## src/rtl/mips_pkg.sv

```systemverilog
// Shared widths, constants and fetch state encoding for the MIPS front end.
package mips_pkg;
   localparam int                WORD_W           = 32;
   localparam logic [WORD_W-1:0] PC_INC           = 32'd4;
   localparam logic [WORD_W-1:0] RESET_PC_DEFAULT = 32'h0000_0000;

   typedef enum logic [1:0] {
      FETCH = 2'd0,
      WAIT  = 2'd1,
      DRAIN = 2'd2
   } fetch_state_t;
endpackage

```

## src/rtl/fetch_buffer.sv

```systemverilog
// Two-entry FIFO of {instr, pc4} pairs between the fetch FSM and decode.
module fetch_buffer
   import mips_pkg::*;
(
   input  logic                  clk,
   input  logic                  reset,
   input  logic                  push,
   input  logic [2*WORD_W-1:0]   push_data,
   input  logic                  pop,
   input  logic                  flush,
   output logic [1:0]            count,
   output logic [2*WORD_W-1:0]   head
);
   logic [2*WORD_W-1:0] mem_q [2];
   logic [2*WORD_W-1:0] mem_d [2];
   logic                rd_ptr_q, rd_ptr_d;
   logic [1:0]          count_q, count_d;
   logic                wr_ptr;

   always_comb begin
      mem_d[0] = mem_q[0];
      mem_d[1] = mem_q[1];
      rd_ptr_d = rd_ptr_q;
      count_d  = count_q;
      wr_ptr   = rd_ptr_q ^ count_q[0];
      if (flush) begin
         rd_ptr_d = 1'b0;
         count_d  = 2'd0;
      end else begin
         if (push) mem_d[wr_ptr] = push_data;
         if (pop)  rd_ptr_d = ~rd_ptr_q;
         count_d = count_q + {1'b0, push} - {1'b0, pop};
      end
   end

   always_ff @(posedge clk or posedge reset) begin
      if (reset) begin
         mem_q[0] <= '0;
         mem_q[1] <= '0;
         rd_ptr_q <= 1'b0;
         count_q  <= 2'd0;
      end else begin
         mem_q[0] <= mem_d[0];
         mem_q[1] <= mem_d[1];
         rd_ptr_q <= rd_ptr_d;
         count_q  <= count_d;
      end
   end

   assign count = count_q;
   assign head  = (count_q != 2'd0) ? mem_q[rd_ptr_q] : '0;
endmodule

```

## src/rtl/fetch_unit.sv

```systemverilog
// Instruction fetch: PC, single-outstanding imem handshake and redirect handling.
//   state | meaning
//   FETCH | no request outstanding
//   WAIT  | request outstanding, response will be pushed
//   DRAIN | request outstanding, response will be dropped
module fetch_unit
   import mips_pkg::*;
#(
   parameter logic [WORD_W-1:0] RESET_PC = RESET_PC_DEFAULT,
   parameter int                DEPTH    = 2
) (
   input  logic              clk,
   input  logic              reset,
   output logic              imem_req,
   output logic [WORD_W-1:0] imem_addr,
   input  logic              imem_rvalid,
   input  logic [WORD_W-1:0] imem_rdata,
   input  logic              redirect_valid,
   input  logic [WORD_W-1:0] redirect_target,
   output logic              out_valid,
   input  logic              out_ready,
   output logic [WORD_W-1:0] out_instr,
   output logic [WORD_W-1:0] out_pc4
);
   localparam logic [1:0] FULL = 2'(DEPTH);

   fetch_state_t        state_q, state_d;
   logic [WORD_W-1:0]   pc_q, pc_d;
   logic [WORD_W-1:0]   addr_q, addr_d;
   logic [1:0]          count;
   logic [2*WORD_W-1:0] head;
   logic                issue, push, pop;

   assign issue = (state_q == FETCH) && (count < FULL) && !redirect_valid && !reset;
   assign push  = (state_q == WAIT) && imem_rvalid && !redirect_valid;
   assign pop   = out_valid && out_ready;

   always_comb begin
      state_d = state_q;
      pc_d    = pc_q;
      addr_d  = addr_q;
      if (redirect_valid) pc_d = {redirect_target[WORD_W-1:2], 2'b00};
      unique case (state_q)
         FETCH: begin
            if (issue) begin
               addr_d  = pc_q;
               pc_d    = pc_q + PC_INC;
               state_d = WAIT;
            end
         end
         WAIT: begin
            if (imem_rvalid)         state_d = FETCH;
            else if (redirect_valid) state_d = DRAIN;
         end
         // A response coinciding with a further redirect still retires the request.
         DRAIN: begin
            if (imem_rvalid) state_d = FETCH;
         end
         default: state_d = FETCH;
      endcase
   end

   always_ff @(posedge clk or posedge reset) begin
      if (reset) begin
         state_q <= FETCH;
         pc_q    <= RESET_PC;
         addr_q  <= RESET_PC;
      end else begin
         state_q <= state_d;
         pc_q    <= pc_d;
         addr_q  <= addr_d;
      end
   end

   fetch_buffer u_buf (
      .clk       (clk),
      .reset     (reset),
      .push      (push),
      .push_data ({imem_rdata, addr_q + PC_INC}),
      .pop       (pop),
      .flush     (redirect_valid),
      .count     (count),
      .head      (head)
   );

   assign imem_req  = issue;
   assign imem_addr = pc_q;
   assign out_valid = (count != 2'd0);
   assign out_instr = head[2*WORD_W-1:WORD_W];
   assign out_pc4   = head[WORD_W-1:0];
endmodule
```

## config.mk

```make
export PLATFORM = ihp-sg13g2
export DESIGN_NAME = fetch_unit
export DESIGN_NICKNAME = d
export VERILOG_FILES = /design/src/rtl/mips_pkg.sv /design/src/rtl/fetch_buffer.sv /design/src/rtl/fetch_unit.sv
export SDC_FILE = /design/constraint.sdc
export NUM_CORES = 1
export LEC_CHECK = 0
export BUFFER_PORTS_ARGS = -buffer_cell sg13g2_buf_2
export CORE_ASPECT_RATIO = 1.2
export CORE_UTILIZATION = 28
export CTS_CLUSTER_DIAMETER = 80
export DETAILED_ROUTE_END_ITERATION = 7
export PLACE_DENSITY = 0.48
export SETUP_SLACK_MARGIN = 0.3
export SKIP_CTS_REPAIR_TIMING = 1
export SYNTH_ARGS = -nofsm -noshare
export SYNTH_HDL_FRONTEND = slang
export SYNTH_SLANG_ARGS = --single-unit
```

## constraint.sdc

```tcl
create_clock -name clk -period 4 [get_ports clk]
set_clock_uncertainty 0.1 [all_clocks]
set_input_delay 0.2 -clock clk [delete_from_list [all_inputs] [get_ports clk]]
set_output_delay 0.2 -clock clk [all_outputs]
set_load 0.05 [all_outputs]
```

==> results of run 1 <==
how the worst max path moves through the flow:
stage          slack [ps]               end  depth (start not counted)           start
6_report             1860          imem_req                          7      state_q[0]
3_3_place_gp         1900  u_buf.mem_q[126]                          9  redirect_valid
3_5_place_dp         1850     imem_addr[30]                         10  redirect_valid
2_1_floorplan        1800         addr_q[0]                          1           reset
4_1_cts              1720          imem_req                          7      state_q[0]
5_1_grt              1570          imem_req                          7      state_q[0]
tightest hold or removal path, delay by kind of cell:
family / cells / cell delay, ps
compound gates: 1 / 60
buf+inv: 1 / 50
simple gates: 1 / 50
layout make-up:
type	instances	area, sq um	area share
sequential	197	9650	0.407
clock buffer	49	2220	0.0938
timing repair buffer	361	3450	0.146
multi-input combinational	781	8180	0.345
inverter	30	172	0.00727
clock inverter	5	27.2	0.00115
cells in the mapped netlist, drive strengths merged:
| cell | number |
|---|---|
| and3 | 8 |
| and2 | 9 |
| xnor2 | 14 |
| mux2 | 84 |
| nand2 | 177 |
| nand2b | 69 |
| or4 | 33 |
| inv | 30 |
| xor2 | 14 |
| a221oi | 11 |
| dfrbpq | 197 |
| nor4 | 42 |
| a21oi | 68 |
| or3 | 2 |
| nor3 | 9 |
| nor2b | 12 |
| nand4 | 30 |
| nand3 | 56 |
| a21o | 1 |
| o21ai | 98 |
| buf | 110 |
| nand3b | 1 |
| and4 | 10 |
| a22oi | 6 |
| nor2 | 27 |
cells by family (layout without fill, tap and decap cells):
logic type / Yosys count / after routing / share of synthesized area
muxes: 84 / 84 / 0.0787
AOI/OAI and AO/OA: 184 / 184 / 0.0899
xor gates and xnor gates: 28 / 28 / 0.0210
and+or+nand+nor: 485 / 485 / 0.232
DFF: 197 / 197 / 0.498
buffers and inverters: 140 / 445 / 0.0806
cells in the final DEF, fill, tap and decap left out, types with 2 or more instances in the layout:
| master | n |
|---|---|
| dfrbpq_1 | 197 |
| nand2_1 | 176 |
| buf_2 | 164 |
| buf_1 | 138 |
| o21ai_1 | 98 |
| mux2_1 | 83 |
| nand2b_1 | 69 |
| a21oi_1 | 68 |
| dlygate4sd3_1 | 59 |
| nand3_1 | 56 |
| buf_16 | 49 |
| nor4_1 | 38 |
| inv_1 | 32 |
| or4_1 | 32 |
| nand4_1 | 30 |
| nor2_1 | 27 |
| xnor2_1 | 14 |
| xor2_1 | 14 |
| nor2b_1 | 12 |
| a221oi_1 | 11 |
| and4_1 | 10 |
| and2_1 | 9 |
| and3_1 | 8 |
| nor3_1 | 6 |
| a22oi_1 | 6 |
| nor4_2 | 4 |
| nor3_2 | 3 |
| inv_2 | 2 |
| or3_1 | 2 |
sequential cells by signal, summed over array words and instances, names as in the netlist:
register        cells
addr_q             32
imem_addr          32
state_q             2
u_buf.count         2
u_buf.mem_q       128
u_buf.rd_ptr_q      1
power groups by stage:
stage / Sequential [mW] / Clock [mW] / Combinational, mW
after detailed placement: 3.45 / 0 / 0.683
after CTS: 3.43 / 2.53 / 0.689
final: 3.42 / 2.49 / 0.715
after global routing: 3.47 / 2.62 / 0.799
after floorplan: 3.43 / 0 / 0.523
after global placement: 3.44 / 0 / 0.678
routing by layer:
metal,wire length [um],global-route usage,vias up
Metal1,-,-,4657
Metal2,20600,0.138,4045
Metal3,19500,0.104,78
Metal4,397,0,0
Metal5,0,0,-
stage by stage:
stage          worst slack [ps]  cells  utilization  hold WS [ps]  area [sq um]
3_5_place_dp               1850   1310        0.302           176         20500
5_1_grt                    1570   1423        0.349          4.41         23700
4_1_cts                    1720   1364        0.335         -84.5         22700
3_3_place_gp               1900   1310        0.302           172         20500
6_report                   1860   1423        0.349          35.7         23700
2_1_floorplan              1800   1118            -           156         19400
==> results.ini, run 1 <==
[worst_setup_path]
worst_ep_required_time_ps = 3700
r2r_end = u_buf.mem_q[27]
worstPathCellList = nor4_2 > nand2_1 > inv_4 > buf_1 > buf_1 > buf_1 > buf_2
r2r_setup_slack_ps = 1900
r2r-start = addr_q[2]
crit_type = reg2out
crit_slowest_cell = nand2_1
reg2reg_depth = 8
critPathMaxFanout = 8
critical_path.top_delay_family = buffers and inverters
cp_common_cell = buf_1
cp-start-kind = flip-flop
cp.arrival_ps = 1840
endpoint_kind = output port
critPathBufInv = 5
max_stage_delay_ps = 260

[clock_tree]
numClockSinks = 197
clkLatencyLatePin_ps = 290
cts_tree = built
root_buffer = buf_16
cts_buffers = 49
clkTransAtPathRegs_ps = 20
clk_path_buf_depth = 3
h-tree-depth = 5

[final_layout]
fillers = 4405
drive_above_1_share = 0.159
diodes = 0
syn_to_final_growth_pct = 22.2
nets = 1489

[timing]
drv_slew = 0
tns_ps = 0
hold_viol_final = 0
timing.fmax_mhz = 467
finalCritPeriodShare = 0.536
tightest_slew_ps = 482
setup_viol = 0
drv_fanout = 1
relSlewSlack = 0.808
rsz0062_at_grt = false
period_needed_ps = 2140

[global_routing]
grt_pass1_wl_um = 62100
grtUsageTotal = 0.0598
antenna_found_initial = 0
grt_max_degree = 17
grt_pass1_vias = 9325
gr-total-overflow = 0

[job]
maxCapViolations = 0

[drt]
ant_nets = 0
viasPerCell = 6.17
dr.pass1.iters = 4
wl_per_cell_um = 28.4
drt_iter0_markers = 432
route.detailed.drc = 0
drt_wl_total_um = 40500
via_count = 8780

[synthesis]
yosysTopAreaCell = dfrbpq_1
ys_seq_area_frac = 0.498
avgSynthCellArea_sq_um = 17.3
synth-seq-cells = 197
synthTopCellsByArea = dfrbpq_1 (50%), mux2_1 (7.8%), nand2_1 (6.6%), o21ai_1 (4.6%), nand2b_1 (3.2%)
synthCells = 1118
synth_top_area_share = 0.498
synthDistinctLibCells = 36
yosys_warnings = 1
syn_area_sq_mm = 0.0194
syn_nets = 1187

[placement]
finalWeightedCongestion = 0.514
portBuffers = 164
dp_hpwl_um = 31500

[power_and_ir_drop]
clockPowerShare = 0.376
pwr-share-seq = 0.516
switching_share = 0.194
p_leak_nw = 2910
intPower_mw = 5.34
p_per_area_mw_per_mm2 = 279
finalPower_mw = 6.62
power_frac_comb = 0.108
ir_worst_vdd_mv = 8.60
power.switching_mw = 1.28

[hold_path]
holdPathStages = 3
hold_end = imem_addr[25]
hp-start = redirect_target[25]
hold_class = in2reg

[floorplan]
dieWidth_um = 275
io_pins = 167
die-area_sq_mm = 0.0890
rows = 75
core_sq_mm = 0.0679
dieHeight_um = 323
initial_core_util = 0.286
n_tap_cell = 0

[outcome]
failed_checks = max-fanout violations
status = finished, violations left

(Power assumes the default switching activity.)
==> run 2: changes to the inputs <==
==> constraint.sdc (replaced) <==
create_clock -name clk -period 1.8 [get_ports clk]
set_clock_uncertainty 0.1 [all_clocks]
set_input_delay 0.09 -clock clk [delete_from_list [all_inputs] [get_ports clk]]
set_output_delay 0.09 -clock clk [all_outputs]
set_load 0.05 [all_outputs]
==> run 2 against run 1 <==
The flow still finishes with violations (max-fanout violations). Register-to-register slack got worse by 1500 ps. Power rose by 130%. Critical path depth rose by 1. Die area is the same. Count of clock-buffer cells in the layout did not move. Global-route usage rose by 0.22 points. Via count up 3.3%. Hold slack improved by 34 ps. Routed wire length increased by 4.7%. Sequential power is 120% higher. Highest routed layer is now Metal5.
==> results.ini, run 2 (synthesized netlist as in run 1, its figures left out) <==
[outcome]
status = finished, violations left
failed_checks = max-fanout violations

[timing]
finalCritPeriodShare = 0.798
rsz0062_at_grt = true
tightest_slew_ps = 333  ; -149 ps
hold_ws_ps = 69.4  ; +33.7 ps
period_needed_ps = 1440
drv_slew = 0  ; unchanged
drv_fanout = 1  ; unchanged
setup_ws_ps = 363  ; -1490 ps
relSlewSlack = 0.867  ; +0.0593
hold_viol_final = 0  ; unchanged
timing.fmax_mhz = 696
setup_viol = 0  ; unchanged

[final_layout]
drive_above_1_share = 0.228  ; +0.0696
final_cell_mix = dfrbpq_1 (186), nand2_1 (175), buf_2 (168), buf_1 (118), o21ai_1 (98)
regMostFlops = u_buf.mem_q
largest_reg_flops = 128  ; unchanged
nets = 1550  ; +4.1%
fin_area_sq_mm = 0.0252  ; +6.4%
diodes = 0  ; unchanged
final_common_cell = dfrbpq_1
regArea_sq_mm = 0.00967  ; +0.21%
fillers = 4271  ; -3.0%
syn_to_final_growth_pct = 30.0
stdcell_count = 1484  ; +4.3%
multi_input_area_sq_mm = 0.00832  ; +1.7%

[placement]
portBuffers = 164  ; unchanged
dpl_cell_area_sq_mm = 0.0209  ; +2.0%
pre_cts_ws_ps = 233  ; -1620 ps
dp.cells = 1345  ; +2.7%
dp_hpwl_um = 32800  ; +4.3%
finalWeightedCongestion = 0.505  ; -1.7%

[global_routing]
gr-total-overflow = 0  ; unchanged
grtUsageTotal = 0.0621  ; +0.00223
antenna_found_initial = 0  ; unchanged
grt_pass1_wl_um = 64100  ; +3.2%
grt_pass1_vias = 9405  ; +0.86%
grt_max_degree = 17  ; unchanged

[worst_setup_path]
critPathMaxFanout = 8  ; unchanged
critical_path.top_delay_family = simple AND/OR/NAND/NOR gates
crit_slowest_cell = or4_2
cp.arrival_ps = 1510  ; -330 ps
cp-start-kind = flip-flop
max_stage_delay_ps = 260  ; about the same
critPathBufInv = 4  ; -1
endpoint_kind = flip-flop
cp_common_cell = buf_1
worstPathCellList = nand4_1 > or4_2 > buf_8 > buf_1 > buf_4 > buf_1 > or4_1 > nand3_1
crit_type = reg2reg
worst_ep_required_time_ps = 1870  ; -1830 ps

[floorplan]
core_sq_mm = 0.0679  ; unchanged
dieHeight_um = 323  ; unchanged
dieWidth_um = 275  ; unchanged
io_pins = 167  ; unchanged
n_tap_cell = 0  ; unchanged
rows = 75  ; unchanged
initial_core_util = 0.286  ; unchanged
die-area_sq_mm = 0.0890  ; unchanged

[clock_tree]
numClockSinks = 197  ; unchanged
cts_tree = built
root_buffer = buf_16
clkLatencyLatePin_ps = 290  ; about the same
clkTransAtPathRegs_ps = 20  ; about the same
clk_path_buf_depth = 3  ; unchanged
cts_buffers = 49  ; unchanged
h-tree-depth = 5  ; unchanged

[hold_path]
hold_class = in2async

[drt]
drt_iter0_markers = 375  ; -13%
wl_per_cell_um = 28.6  ; +0.42%
route.detailed.drc = 0  ; unchanged
ant_nets = 0  ; unchanged
viasPerCell = 6.11  ; -0.97%
drt_wl_total_um = 42400  ; +4.7%
dr.pass1.iters = 4  ; unchanged
via_count = 9068  ; +3.3%

[power_and_ir_drop]
p_per_area_mw_per_mm2 = 591  ; +110%
p_leak_nw = 2860  ; -1.7%
ir_worst_vdd_mv = 9.98  ; +16%

[job]
maxCapViolations = 0  ; unchanged

## run 2: cell types whose count changed in the layout (fill, tap and decap cells not counted), moves of 4 or more
cell,before,now
dfrbpq_1,197,186
dfrbpq_2,0,11
a21oi_2,0,23
buf_4,0,34
dlygate4sd3_1,59,66
buf_2,164,168
a21oi_1,68,45
buf_1,138,118
buf_8,0,36
## run 2: area by class of cell
cell class                      instances  area share
Clock inverter                          5     0.00108
Sequential cell                       197       0.384
Timing Repair Buffer                  422       0.190
Clock buffer                           49      0.0881
Inverter                               30     0.00698
Multi-Input combinational cell        781       0.330
## run 2: layer usage
layer	wire length [um]	GRT usage	vias up
Metal5	3	0	-
Metal4	648	0	2
Metal3	19900	0.105	101
Metal2	21800	0.147	4177
Metal1	-	-	4788
## run 2: worst paths after layout
path	startpoint	endpoint	slack [ps]	depth (start not counted)
min in group clk	reset	addr_q[17]	70	5
worst max register to register	addr_q[11]	u_buf.mem_q[19]	360	8
worst min register to register	u_buf.mem_q[4]	u_buf.mem_q[4]	180	2
worst min-delay path	reset	addr_q[15]	70	3
max in group asynchronous	reset	u_buf.mem_q[36]	1040	5
worst max-delay path	addr_q[11]	u_buf.mem_q[19]	360	8
## run 2: stage by stage
| stage | setup TNS, ps | utilization | power, mW |
|---|---|---|---|
| 2_1_floorplan | 0 | - | 8.76 |
| 3_3_place_gp | 0 | 0.308 | 9.19 |
| 3_5_place_dp | 0 | 0.308 | 9.22 |
| 4_1_cts | -148 | 0.341 | 14.8 |
| 5_1_grt | 0 | 0.371 | 15.5 |
| 6_report | 0 | 0.371 | 14.9 |
## run 2: where the power goes
group / internal, mW / switching (mW)
logic: 0.813 / 0.915
registers: 7.18 / 0.423
clock network: 3.95 / 1.62
total: 11.9 / 2.96
## run 2: worst register-to-register path: cells and delay by family, from the launching register on
| kind | cells | stage delay, ps |
|---|---|---|
| DFF | 1 | 210 |
| and+or+nand+nor | 4 | 650 |
| buffers and inverters | 4 | 340 |
==> run 3: changes to the inputs <==
==> constraint.sdc (replaced) <==
create_clock -name clk -period 1.2 [get_ports clk]
set_clock_uncertainty 0.1 [all_clocks]
set_input_delay 0.06 -clock clk [delete_from_list [all_inputs] [get_ports clk]]
set_output_delay 0.06 -clock clk [all_outputs]
set_load 0.05 [all_outputs]
==> run 3 against run 2 <==
The flow finishes with violations (max-fanout violations, negative setup slack). Sequential share of layout area down 5.2 points. Power is 55% higher. Utilization is 5.9 points higher. Largest power group unchanged.
==> results.ini, run 3 (synthesized netlist as in run 1, its figures left out) <==
[hold_path]
hold_class = in2reg

[floorplan]
dieWidth_um = 275  ; unchanged
dieHeight_um = 323  ; unchanged
die-area_sq_mm = 0.0890  ; unchanged
io_pins = 167  ; unchanged
core_sq_mm = 0.0679  ; unchanged
rows = 75  ; unchanged
n_tap_cell = 0  ; unchanged
initial_core_util = 0.286  ; unchanged

[timing]
tns_ps = -9950  ; -9950 ps
relSlewSlack = 0.907  ; +0.0401
drv_fanout = 1  ; unchanged
rsz0062_at_grt = true
hold_ws_ps = 31.7  ; -37.7 ps
finalCritPeriodShare = 1.10
setup_viol = 195  ; +195
drv_slew = 0  ; unchanged
timing.fmax_mhz = 757
hold_viol_final = 0  ; unchanged
period_needed_ps = 1320
setup_ws_ps = -120  ; -483 ps
tightest_slew_ps = 232  ; -101 ps

[clock_tree]
clk_path_buf_depth = 3  ; unchanged
cts_tree = built
h-tree-depth = 5  ; unchanged
cts_buffers = 49  ; unchanged
clkLatencyLatePin_ps = 300  ; about the same
numClockSinks = 197  ; unchanged
root_buffer = buf_16
clkTransAtPathRegs_ps = 20  ; about the same

[global_routing]
grt_max_degree = 17  ; unchanged
antenna_found_initial = 0  ; unchanged
grt_pass1_vias = 10000  ; +6.3%
gr-total-overflow = 0  ; unchanged
grt_pass1_wl_um = 67400  ; +5.0%
grtUsageTotal = 0.0652  ; +0.00316

[final_layout]
fillers = 4021  ; -5.9%
multi_input_area_sq_mm = 0.00884  ; +6.3%
syn_to_final_growth_pct = 50.6
diodes = 0  ; unchanged
final_common_cell = buf_1
nets = 1704  ; +9.9%
postLayoutCoreUtil = 0.430  ; +0.0589
drive_above_1_share = 0.331  ; +0.102
largest_reg_flops = 128  ; unchanged
regMostFlops = u_buf.mem_q
final_cell_mix = buf_1 (183), dfrbpq_1 (173), buf_2 (152), nand2_1 (132), buf_8 (113)
regArea_sq_mm = 0.00969  ; +0.24%

[worst_setup_path]
r2r_setup_slack_ps = -110  ; -470 ps
crit_type = reg2out
endpoint_kind = output port
critPathMaxFanout = 8  ; unchanged
worst_ep_required_time_ps = 1040  ; -830 ps
cp.arrival_ps = 1160  ; -350 ps
cp-start-kind = flip-flop

[power_and_ir_drop]
p_per_area_mw_per_mm2 = 788  ; +33%
ir_worst_vdd_mv = 12.7  ; +28%
p_leak_nw = 2700  ; -5.4%

[drt]
viasPerCell = 5.83  ; -4.7%
route.detailed.drc = 0  ; unchanged
via_count = 9543  ; +5.2%
wl_per_cell_um = 27.5  ; -3.7%
ant_nets = 0  ; unchanged
drt_wl_total_um = 45000  ; +6.3%
drt_iter0_markers = 422  ; +13%
dr.pass1.iters = 4  ; unchanged

[outcome]
status = finished, violations left
failed_checks = max-fanout violations, negative setup slack

[placement]
portBuffers = 164  ; unchanged
finalWeightedCongestion = 0.515  ; +2.0%
dp_hpwl_um = 34900  ; +6.4%

[job]
maxCapViolations = 0  ; unchanged

run 3: cell types whose count changed in the layout (fill, tap and decap cells not counted), sizes merged:
cell / change
buf: +155
dlygate4sd3: -1
run 3: path summary, 6_finish.rpt:
| path | from | to | depth (start not counted) |
|---|---|---|---|
| setup / recovery | u_buf.rd_ptr_q | out_instr[12] | 8 |
| max in group asynchronous | reset | u_buf.mem_q[19] | 8 |
| hold reg to reg | u_buf.mem_q[67] | u_buf.mem_q[67] | 2 |
| setup reg to reg | imem_addr[2] | imem_addr[31] | 5 |
| min in group asynchronous | reset | addr_q[23] | 5 |
| hold / removal | reset | imem_addr[21] | 5 |
run 3: area by class of cell:
cell class,instances,share of cell area
Clock inverter,5,0.000932
Multi-Input combinational cell,781,0.303
Timing Repair Buffer,576,0.281
Inverter,30,0.00751
Clock buffer,49,0.0761
Sequential cell,197,0.332
run 3: critical path, stage by stage, from the launching register on:
cell and delay, ps:
dfrbpq_2 180, buf_8 80, buf_16 80, buf_16 70, buf_16 80, buf_8 70, nand2b_1 90, a21oi_2 100
buf_8 110
run 3: through the flow:
step	setup slack (ps)	total power, mW	cell area (sq um)	std cells
after floorplan	-162	13.4	20800	1118
after global placement	-85.8	14.3	23200	1484
after detailed placement	-145	14.3	23200	1486
after CTS	-510	22.7	25400	1540
after global routing	-248	23.9	29200	1638
final	-120	23.0	29200	1638
run 3: layer usage:
metal	routed length, um	global-route usage	vias up
Metal1	-	-	5107
Metal2	23900	0.153	4330
Metal3	20700	0.112	106
Metal4	467	0	0
Metal5	0	0	-
run 3: report_power, final:
group / total (mW) / switching [mW] / internal, mW
registers: 11.3 / 0.495 / 10.8
logic: 3.41 / 1.75 / 1.65
clock network: 8.35 / 2.42 / 5.93
total: 23.0 / 4.67 / 18.4
